[config.mk]
export PLATFORM = asap7
export DESIGN_NAME = wb_arbiter_flat
export DESIGN_NICKNAME = d
export VERILOG_FILES = /design/src/rtl/wb_arbiter_if.sv /design/src/rtl/wb_arbiter.sv /design/src/flat_wrapper.sv
export SDC_FILE = /design/constraint.sdc
export NUM_CORES = 1
export LEC_CHECK = 0
export ABC_AREA = 1
export BUFFER_PORTS_ARGS = -buffer_cell BUFx2_ASAP7_75t_R
export CORE_MARGIN = 2
export CORE_UTILIZATION = 59
export CORNER = TC
export CTS_CLUSTER_DIAMETER = 30
export DETAILED_ROUTE_END_ITERATION = 10
export PLACE_DENSITY_LB_ADDON = 0.05
export SETUP_SLACK_MARGIN = 30.0
export SLEW_MARGIN = 10
export SYNTH_ARGS = -nofsm -noshare
export SYNTH_HDL_FRONTEND = slang
export SYNTH_SLANG_ARGS = --single-unit
export TNS_END_PERCENT = 100
[constraint.sdc]
# times in ps, capacitances in fF
create_clock -name clk -period 410 [get_ports clk]
set_input_delay 0 -clock clk [delete_from_list [all_inputs] [get_ports clk]]
set_output_delay 0 -clock clk [all_outputs]
set_load 5 [all_outputs]
[src/rtl/wb_arbiter_if.sv]
// wb_arbiter_if: bundle between the writeback sources, issue stage, register file and wb_arbiter.
// Latency: none, this is a signal bundle only.
// Backpressure: sources stall on alu_ready/lsu_ready; the register-file write side never stalls.
//
// Port summary
//   alu_valid/alu_rd/alu_data -> alu_ready   ALU writeback request and its accept
//   lsu_valid/lsu_rd/lsu_data -> lsu_ready   LSU writeback request and its accept
//   rsv_valid/rsv_rd                         issue stage destination reservation
//   flush                                    clears the busy scoreboard
//   rs1/rs2 -> rs1_busy/rs2_busy             combinational RAW hazard query
//   wb_we/wb_a2/wb_din                       register-file write port (reg_wr/a2/din)
// Modports: master = sources, issue stage and register file; slave = wb_arbiter.
interface wb_arbiter_if #(
  parameter int XLEN     = 32,
  parameter int REG_BITS = 5
);

  // ALU writeback source
  logic                alu_valid;
  logic [REG_BITS-1:0] alu_rd;
  logic [XLEN-1:0]     alu_data;
  logic                alu_ready;

  // LSU writeback source
  logic                lsu_valid;
  logic [REG_BITS-1:0] lsu_rd;
  logic [XLEN-1:0]     lsu_data;
  logic                lsu_ready;

  // Issue stage reservation and hazard query
  logic                rsv_valid;
  logic [REG_BITS-1:0] rsv_rd;
  logic                flush;
  logic [REG_BITS-1:0] rs1;
  logic [REG_BITS-1:0] rs2;
  logic                rs1_busy;
  logic                rs2_busy;

  // Register file write port
  logic                wb_we;
  logic [REG_BITS-1:0] wb_a2;
  logic [XLEN-1:0]     wb_din;

  modport master (
    output alu_valid, alu_rd, alu_data,
    input  alu_ready,
    output lsu_valid, lsu_rd, lsu_data,
    input  lsu_ready,
    output rsv_valid, rsv_rd, flush, rs1, rs2,
    input  rs1_busy, rs2_busy,
    input  wb_we, wb_a2, wb_din
  );

  modport slave (
    input  alu_valid, alu_rd, alu_data,
    output alu_ready,
    input  lsu_valid, lsu_rd, lsu_data,
    output lsu_ready,
    input  rsv_valid, rsv_rd, flush, rs1, rs2,
    output rs1_busy, rs2_busy,
    output wb_we, wb_a2, wb_din
  );

endinterface

[src/rtl/wb_arbiter.sv]
// wb_arbiter: round-robin share of the register-file write port between ALU and LSU, plus busy scoreboard.
// Latency: grant in cycle N -> wb_we/wb_a2/wb_din in cycle N+1; busy clears on the edge ending N+1.
// Backpressure: the losing source stalls on its own ready; the output stage never stalls, no internal queue.
//
// Port summary
//   clk    rising-edge clock
//   rst    asynchronous active-low reset; holds both readys low while asserted
//   bus    wb_arbiter_if.slave: writeback requests, reservation, flush, rs1/rs2 query, write port
module wb_arbiter #(
  parameter int XLEN     = 32,
  parameter int REG_BITS = 5,
  parameter int NUM_REGS = 32
) (
  input  logic           clk,
  input  logic           rst,
  wb_arbiter_if.slave    bus
);

  // Which source was granted most recently; the other one wins the next tie.
  typedef enum logic {
    SRC_ALU = 1'b0,
    SRC_LSU = 1'b1
  } src_e;

  // Registered write toward the register file.
  typedef struct packed {
    logic                we;
    logic [REG_BITS-1:0] a2;
    logic [XLEN-1:0]     din;
  } wb_stage_t;

  src_e                rr_q,    rr_d;
  wb_stage_t           stage_q, stage_d;
  logic [NUM_REGS-1:0] busy_q,  busy_d;

  logic alu_gnt;
  logic lsu_gnt;

  // ---------------------------------------------------------------------------
  // Arbitration. Grants are suppressed during flush so that nothing new enters
  // the output stage while the scoreboard is being wiped.
  // ---------------------------------------------------------------------------
  always_comb begin
    alu_gnt = 1'b0;
    lsu_gnt = 1'b0;
    if (!bus.flush) begin
      if (bus.alu_valid && bus.lsu_valid) begin
        if (rr_q == SRC_LSU) begin
          alu_gnt = 1'b1;
        end else begin
          lsu_gnt = 1'b1;
        end
      end else begin
        alu_gnt = bus.alu_valid;
        lsu_gnt = bus.lsu_valid;
      end
    end
  end

  // The flops are already held by the async reset; only the visible readys
  // need gating so no source believes it was accepted while in reset.
  assign bus.alu_ready = alu_gnt & rst;
  assign bus.lsu_ready = lsu_gnt & rst;

  // ---------------------------------------------------------------------------
  // Pointer and output stage next state.
  // A granted x0 write is consumed but leaves wb_we low and the address/data
  // registers untouched, so wb_a2/wb_din keep showing the last real write.
  // ---------------------------------------------------------------------------
  always_comb begin
    rr_d     = rr_q;
    stage_d  = stage_q;
    stage_d.we = 1'b0;
    if (alu_gnt) begin
      rr_d = SRC_ALU;
      if (bus.alu_rd != '0) begin
        stage_d.we  = 1'b1;
        stage_d.a2  = bus.alu_rd;
        stage_d.din = bus.alu_data;
      end
    end else if (lsu_gnt) begin
      rr_d = SRC_LSU;
      if (bus.lsu_rd != '0) begin
        stage_d.we  = 1'b1;
        stage_d.a2  = bus.lsu_rd;
        stage_d.din = bus.lsu_data;
      end
    end
  end

  // ---------------------------------------------------------------------------
  // Busy scoreboard. Order matters: release first so a same-cycle reservation
  // of the same register wins, then flush overrides everything.
  // ---------------------------------------------------------------------------
  always_comb begin
    busy_d = busy_q;
    if (stage_q.we) begin
      busy_d[stage_q.a2] = 1'b0;
    end
    if (bus.rsv_valid && (bus.rsv_rd != '0)) begin
      busy_d[bus.rsv_rd] = 1'b1;
    end
    if (bus.flush) begin
      busy_d = '0;
    end
    busy_d[0] = 1'b0;
  end

  always_ff @(posedge clk or negedge rst) begin
    if (!rst) begin
      rr_q    <= SRC_LSU;
      stage_q <= '0;
      busy_q  <= '0;
    end else begin
      rr_q    <= rr_d;
      stage_q <= stage_d;
      busy_q  <= busy_d;
    end
  end

  // Bit 0 is never set, so x0 queries read as not busy without extra logic.
  assign bus.rs1_busy = busy_q[bus.rs1];
  assign bus.rs2_busy = busy_q[bus.rs2];

  assign bus.wb_we  = stage_q.we;
  assign bus.wb_a2  = stage_q.a2;
  assign bus.wb_din = stage_q.din;

  // Structural sanity: one grant per cycle, and the write port never targets x0.
  a_one_grant : assert property (@(posedge clk) disable iff (!rst) !(alu_gnt && lsu_gnt));
  a_no_x0_wr  : assert property (@(posedge clk) disable iff (!rst) stage_q.we |-> (stage_q.a2 != '0));

endmodule

[src/flat_wrapper.sv]
// flat-port wrapper written by rule: the top's interface ports become plain ports
module wb_arbiter_flat 
#(
  parameter int XLEN     = 32,
  parameter int REG_BITS = 5,
  parameter int NUM_REGS = 32
)
  (clk, rst, bus_alu_valid, bus_alu_rd, bus_alu_data, bus_alu_ready, bus_lsu_valid, bus_lsu_rd, bus_lsu_data, bus_lsu_ready, bus_rsv_valid, bus_rsv_rd, bus_flush, bus_rs1, bus_rs2, bus_rs1_busy, bus_rs2_busy, bus_wb_we, bus_wb_a2, bus_wb_din);
  wb_arbiter_if #(.XLEN(XLEN), .REG_BITS(REG_BITS)) bus_i ();
  input  logic clk;
  input  logic rst;
  input wire logic [$bits(bus_i.alu_valid)-1:0] bus_alu_valid;
  input wire logic [$bits(bus_i.alu_rd)-1:0] bus_alu_rd;
  input wire logic [$bits(bus_i.alu_data)-1:0] bus_alu_data;
  output wire logic [$bits(bus_i.alu_ready)-1:0] bus_alu_ready;
  input wire logic [$bits(bus_i.lsu_valid)-1:0] bus_lsu_valid;
  input wire logic [$bits(bus_i.lsu_rd)-1:0] bus_lsu_rd;
  input wire logic [$bits(bus_i.lsu_data)-1:0] bus_lsu_data;
  output wire logic [$bits(bus_i.lsu_ready)-1:0] bus_lsu_ready;
  input wire logic [$bits(bus_i.rsv_valid)-1:0] bus_rsv_valid;
  input wire logic [$bits(bus_i.rsv_rd)-1:0] bus_rsv_rd;
  input wire logic [$bits(bus_i.flush)-1:0] bus_flush;
  input wire logic [$bits(bus_i.rs1)-1:0] bus_rs1;
  input wire logic [$bits(bus_i.rs2)-1:0] bus_rs2;
  output wire logic [$bits(bus_i.rs1_busy)-1:0] bus_rs1_busy;
  output wire logic [$bits(bus_i.rs2_busy)-1:0] bus_rs2_busy;
  output wire logic [$bits(bus_i.wb_we)-1:0] bus_wb_we;
  output wire logic [$bits(bus_i.wb_a2)-1:0] bus_wb_a2;
  output wire logic [$bits(bus_i.wb_din)-1:0] bus_wb_din;
  assign bus_i.alu_valid = bus_alu_valid;
  assign bus_i.alu_rd = bus_alu_rd;
  assign bus_i.alu_data = bus_alu_data;
  assign bus_alu_ready = bus_i.alu_ready;
  assign bus_i.lsu_valid = bus_lsu_valid;
  assign bus_i.lsu_rd = bus_lsu_rd;
  assign bus_i.lsu_data = bus_lsu_data;
  assign bus_lsu_ready = bus_i.lsu_ready;
  assign bus_i.rsv_valid = bus_rsv_valid;
  assign bus_i.rsv_rd = bus_rsv_rd;
  assign bus_i.flush = bus_flush;
  assign bus_i.rs1 = bus_rs1;
  assign bus_i.rs2 = bus_rs2;
  assign bus_rs1_busy = bus_i.rs1_busy;
  assign bus_rs2_busy = bus_i.rs2_busy;
  assign bus_wb_we = bus_i.wb_we;
  assign bus_wb_a2 = bus_i.wb_a2;
  assign bus_wb_din = bus_i.wb_din;
  wb_arbiter #(.XLEN(XLEN), .REG_BITS(REG_BITS), .NUM_REGS(NUM_REGS)) u_core (.clk(clk), .rst(rst), .bus(bus_i));
endmodule
==> flow_metrics.tcl, run 1 <==
set metrics [dict create \
    drcViolationCount 0 \
    drt_wl_total_mm 2.09 \
    r2r-start "u_core.rr_q" \
    cp_num_buf_inv 4 \
    drtAntennaViolNets 0 \
    dp_hpwl_mm 1.29 \
    grt_max_degree 48 \
    root_buffer "BUFx4" \
    clk_latency_ps 62 \
    syn_area_per_cell_um2 0.131 \
    final_hold_viol_count 0 \
    startpoint_type "flop" \
    path_common_cell "BUFx2" \
    coreArea_um2 113 \
    place.gp.congestion 0.586 \
    max_freq_mhz 2950 \
    drv_slew 0 \
    synth_top_cell_by_area "DFFASRHQNx1" \
    setup_viol 0 \
    drt_pass1_iterations 4 \
    syn2layout_area_growth_pct 39.4 \
    worst_pin_slew_ps 185 \
    grt_pass1_wl_mm 3.04 \
    die_area_um2 220 \
    worstHoldEndpoint "u_core.bus.wb_din[0]" \
    tns_ps 0 \
    holdWs_ps 5.24 \
    cts_resized 0 \
    synthFlopType "DFFASRHQNx1" \
    cpPeakStageDelay_ps 76 \
    rsz0062_at_grt "false" \
    layout.nets 998 \
    die_w_um 14.8 \
    synth_cell_type_count 20 \
    fin_crit_sh_pct 82.6 \
    mostFrequentLayoutCell "BUFx2" \
    layout-drive-gt1-share_pct 39.0 \
    synth_seq_cells 70 \
    cp.required_ps 454 \
    crit_type "flop to flop" \
    yosysSeqAreaShare_pct 38.3 \
    h-tree-depth 3 \
    final_cells 984 \
    synth-async-reset-ratio_pct 100 \
    powerDensity_nw_per_um2 6210 \
    track_usage_pct 10.3 \
    peakVddDrop_v 0.00335 \
    layout_min_cycle_time_ps 339 \
    numPortBuffers 136 \
    drtIter0Drc 144 \
    rows 39 \
    holdPathStages 6 \
    cp_cell_sequence "INVx1 > AO21x1 > AOI21x1 > BUFx3 > AOI22x1 > BUFx2 > OAI21x1 > BUFx2" \
    cp_max_fo 37 \
    maxCapViolCount 0 \
    critPathCaptureType "flop" \
    wire_per_inst_um 2.13 \
    cts_tree "done" \
    critPathArrivalTime_ps 383 \
    reg2regPathDepth 8 \
    min_from "bus_alu_data[0]" \
    viasPerCell 6.76 \
    io_pins 137 \
    n_antenna_cell 0 \
    relSlewSlack_pct 42.1 \
    clk_pin_slew_ps 23 \
    hold_class "primary input to flop" \
    grt_overflow 0 \
    syn_inst 529 \
    syn_area_um2 69.2 \
    grt_pass1_vias 5946 \
    synth_area_leaders "DFFASRHQNx1, AOI21x1, NAND2x1, OAI21x1, AOI22x1" \
    fin_skew_ps 4.01 \
    die_y_um 14.8 \
    clk_path_buf_depth 2 \
    initial_core_util_pct 61.2 \
    ys_warn_count 1 \
    p_leak_uw 0.0706 \
    reg2reg_setup_slack_ps 71 \
    cts_sinks 70 \
    dp_cells 782 \
    cp_top_family "buffers and inverters" \
    status "complete, no violations" \
    layout_common_cells "BUFx2, INVx1, NAND2x1" \
    cp_slowest_cell "BUFx3" \
    synth_top_area_share_pct 38.3 \
    via_count 6647 \
    cts_buffers 9 \
    regToRegEndpoint "u_core.bus.wb_din[28]" \
]
cells by family (layout without fill, tap and decap cells):
logic type / count (synthesis) / in the layout / share of synthesized area [%]
compound gates: 198 / 198 / 33.4
simple gates: 132 / 132 / 16.7
buf+inv: 128 / 436 / 11.5
flops: 70 / 70 / 38.3
other cells: 1 / 70 / 0.0632
worst max-delay path by stage:
stage / start / slack [ps] / endpoint / cells past startpoint
after floorplan: u_core.rr_q / 177 / u_core.bus.wb_din[0] / 8
after global placement: u_core.rr_q / 131 / u_core.bus.wb_a2[2] / 6
after detailed placement: u_core.rr_q / 121 / u_core.bus.wb_a2[2] / 6
after CTS: u_core.rr_q / 91 / u_core.bus.wb_din[30] / 8
after global routing: u_core.rr_q / 65 / u_core.bus.wb_din[28] / 8
final: u_core.rr_q / 71 / u_core.bus.wb_din[28] / 8
synth_stat cells, drive strengths merged (4+ instances only):
cell	n
AOI22	32
OA22	5
AND3	26
DFFASRHQN	70
OAI21	56
BUF	34
AOI21	69
AND2	4
AO21	36
NAND2	86
OR3	5
INV	94
NOR2	10
worst register-to-register path: cells and delay by family, from the launching register on:
| family | cells | stage delay (ps) |
|---|---|---|
| DFF | 1 | 63 |
| buffers and inverters | 4 | 145 |
| AOI/OAI and AO/OA | 4 | 113 |
power by group:
group / leakage [uW] / switching, uW / internal, uW
clock: 0.00217 / 67.4 / 76.3
sequential: 0.0111 / 24.0 / 177
combinational: 0.0573 / 151 / 103
total: 0.0706 / 243 / 356
what timing repair did:
item	CTS	global route
hold buffers	160	28
hold endpoints to repair	88	28
setup buffers	0	0
setup endpoints to repair	0	0
sequential cells by signal, summed over array words and instances (netlist names):
register and count:
u_core.bus.wb_we 1, u_core.bus.wb_din 32, u_core.busy_q 31, u_core.bus.wb_a2 5
u_core.rr_q 1
area by class of cell:
| cell class | instances | area [um2] |
|---|---|---|
| tie | 70 | 3.06 |
| tap | 78 | 2.27 |
| inverter | 94 | 4.14 |
| multi-input combinational | 330 | 34.7 |
| timing repair buffer | 328 | 24.0 |
| sequential | 70 | 26.5 |
| clock buffer | 14 | 1.72 |
| fill | 464 | 16.7 |
metal layers:
metal,GRT usage (%),vias up,wire [um]
M1,-,2403,-
M2,21.0,3475,620
M3,21.2,671,1090
M4,4.66,98,296
M5,3.32,0,86
M6,0,0,0
M7,0,-,0
stage by stage:
step	instance area, um2	power [uW]	setup WS, ps	util, %
after floorplan	72.2	344	177	-
after global placement	81.0	396	131	71.6
after detailed placement	81.0	398	121	71.6
after CTS	94.4	582	90.9	83.4
after global routing	96.4	614	64.6	85.2
final	96.4	599	71.4	85.2
Power figures use the tool's default switching activity.
==> inputs of run 2 (changes only) <==
Settings changed: CORE_UTILIZATION 59 to 55.
Clock period 410 ps to 320 ps, I/O delays scaled along.
==> flow_metrics.tcl, run 2 (synthesized netlist as in run 1, its figures left out) <==
set metrics [dict create \
    status "finished with violations" \
    violations "negative hold slack" \
    place.gp.congestion 0.590 \
    clk_path_buf_depth 2 \
    tns_ps 0 \
    dp_hpwl_mm 1.31 \
    n_antenna_cell 0 \
    grt_pass1_vias 6066 \
    netSwitchingFraction_pct 41.6 \
    maxCapViolCount 0 \
    p_seq_share_pct 34.4 \
    cp_top_family "compound AO/OA/AOI/OAI gates" \
    cp.required_ps 365 \
    drtAntennaViolNets 0 \
    max_freq_mhz 3470 \
    topRoutingLayerUsed "M5" \
    cts_sinks 70 \
    root_buffer "BUFx4" \
    p_sw_uw 311 \
    crit_type "flop to flop" \
    wl_m4_um 336 \
    grt_overflow 0 \
    reg2reg_setup_slack_ps 31 \
    die_y_um 15.2 \
    cp-endpoint "u_core.bus.wb_din[8]" \
    layout.nets 1032 \
    via_count 6807 \
    drt_wl_total_mm 2.22 \
    h-tree-depth 3 \
    grt_pass1_wl_mm 3.09 \
    worst_pin_slew_ps 254 \
    coreArea_um2 120 \
    drt_pass1_iterations 4 \
    drcViolationCount 0 \
    wl_m3_mm 1.17 \
    cts_buffers 9 \
    wl_m2_um 597 \
    die_area_um2 232 \
    layout-drive-gt1-share_pct 41.3 \
    numPortBuffers 136 \
    drv_slew 0 \
    initial_core_util_pct 57.6 \
    cts_tree "done" \
    die_w_um 15.2 \
    holdWs_ps -8.42 \
    hold_class "primary input to async pin" \
    cp_num_buf_inv 1 \
    mostFrequentLayoutCell "BUFx2" \
    cp_slowest_cell "BUFx3" \
    syn2layout_area_growth_pct 43.0 \
    final_area_um2 99.0 \
    wire_per_inst_um 2.18 \
    largest_reg_flops 32 \
    peakVddDrop_v 0.00358 \
    relSlewSlack_pct 20.7 \
    rsz0062_at_grt "false" \
    layout_common_cells "BUFx2, INVx1, NAND2x1" \
    place_area_um2 81.3 \
    startpoint_type "flop" \
    grt_max_degree 71 \
    cp_max_fo 37 \
    r2r-start "u_core.rr_q" \
    critPathArrivalTime_ps 334 \
    fin_skew_ps 4.87 \
    critPathCaptureType "flop" \
    reg2regPathDepth 5 \
    clk_latency_ps 64 \
    clk_pin_slew_ps 22 \
    cp_cell_sequence "AO21x1 > AOI21x1 > BUFx3 > AOI22x1 > OAI21x1" \
    cp.depth 5 \
    crit_path_start "u_core.rr_q" \
    setup_viol 0 \
    track_usage_pct 10.3 \
    regToRegEndpoint "u_core.bus.wb_din[8]" \
    fin_crit_sh_pct 90.2 \
    intPower_uw 437 \
    p_leak_uw 0.0719 \
    io_pins 137 \
    final_hold_viol_count 2 \
    cpPeakStageDelay_ps 74 \
    viasPerCell 6.67 \
    powerDensity_nw_per_um2 7560 \
    rows 40 \
    drtIter0Drc 186 \
    layout_min_cycle_time_ps 289 \
    p_clk_share_pct 24.4 \
    combPwrFrac_pct 41.2 \
]
-- run 2: changes by cell type in the layout (fill, tap and decap cells not counted) --
cell | before | now
BUFx10 | 1 | 2
AO21x1 | 36 | 35
AO21x2 | 0 | 1
BUFx3 | 3 | 5
BUFx2 | 325 | 357
BUFx4f | 0 | 1
BUFx8 | 3 | 1
-- run 2: routing by layer --
layer,GRT usage [%],vias up
M1,-,2471
M2,20.0,3502
M3,22.3,724
M4,4.54,110
M5,3.40,0
M6,0,0
M7,0,-
-- run 2: power by group through the flow --
stage / logic, uW / registers, uW / clock network, uW
after floorplan: 186 / 255 / 0
after global placement: 250 / 258 / 0
after detailed placement: 253 / 259 / 0
after CTS: 286 / 254 / 178
after global routing: 320 / 259 / 190
final: 308 / 258 / 183
-- run 2: how the worst min path moves through the flow --
stage,start,endpoint,slack (ps),cells past startpoint
6_report,rst,u_core.bus.wb_din[15],-8,3
5_1_grt,bus_lsu_data[12],u_core.bus.wb_din[12],1,6
4_1_cts,bus_lsu_data[6],u_core.bus.wb_din[6],-14,5
3_5_place_dp,bus_lsu_data[2],u_core.bus.wb_din[2],23,3
3_3_place_gp,bus_lsu_data[28],u_core.bus.wb_din[28],22,3
2_1_floorplan,rst,u_core.rr_q,-27,0
-- run 2: what timing repair did --
item                                    in CTS  in global routing
gates resized for setup                      0                  3
endpoints found under the setup margin       0                 37
endpoints found under the hold margin      102                 33
hold buffers                               161                 58
setup buffers                                0                  0
-- run 2: metrics by stage --
step	worst slack (ps)	total power [uW]	hold WS, ps	std cells	utilization, %
after floorplan	87.4	441	-26.7	598	-
after global placement	37.8	508	22.2	787	67.7
after detailed placement	30.2	512	22.6	787	67.7
after CTS	30.9	718	-14.0	962	78.8
after global routing	34.5	768	1.13	1020	82.4
final	31.4	749	-8.42	1020	82.4
-- run 2: tightest hold or removal path, cell delays in order --
cell	delay, ps
BUFx2	13
BUFx2	18
BUFx3	67
-- run 2: final cells by class --
cell class | instances | area (um2)
clock buffer | 14 | 1.65
fill | 511 | 21.2
inverter | 94 | 4.14
multi-input combinational | 330 | 34.7
sequential | 70 | 26.5
tap | 80 | 2.33
tie | 70 | 3.06
timing repair buffer | 362 | 26.6
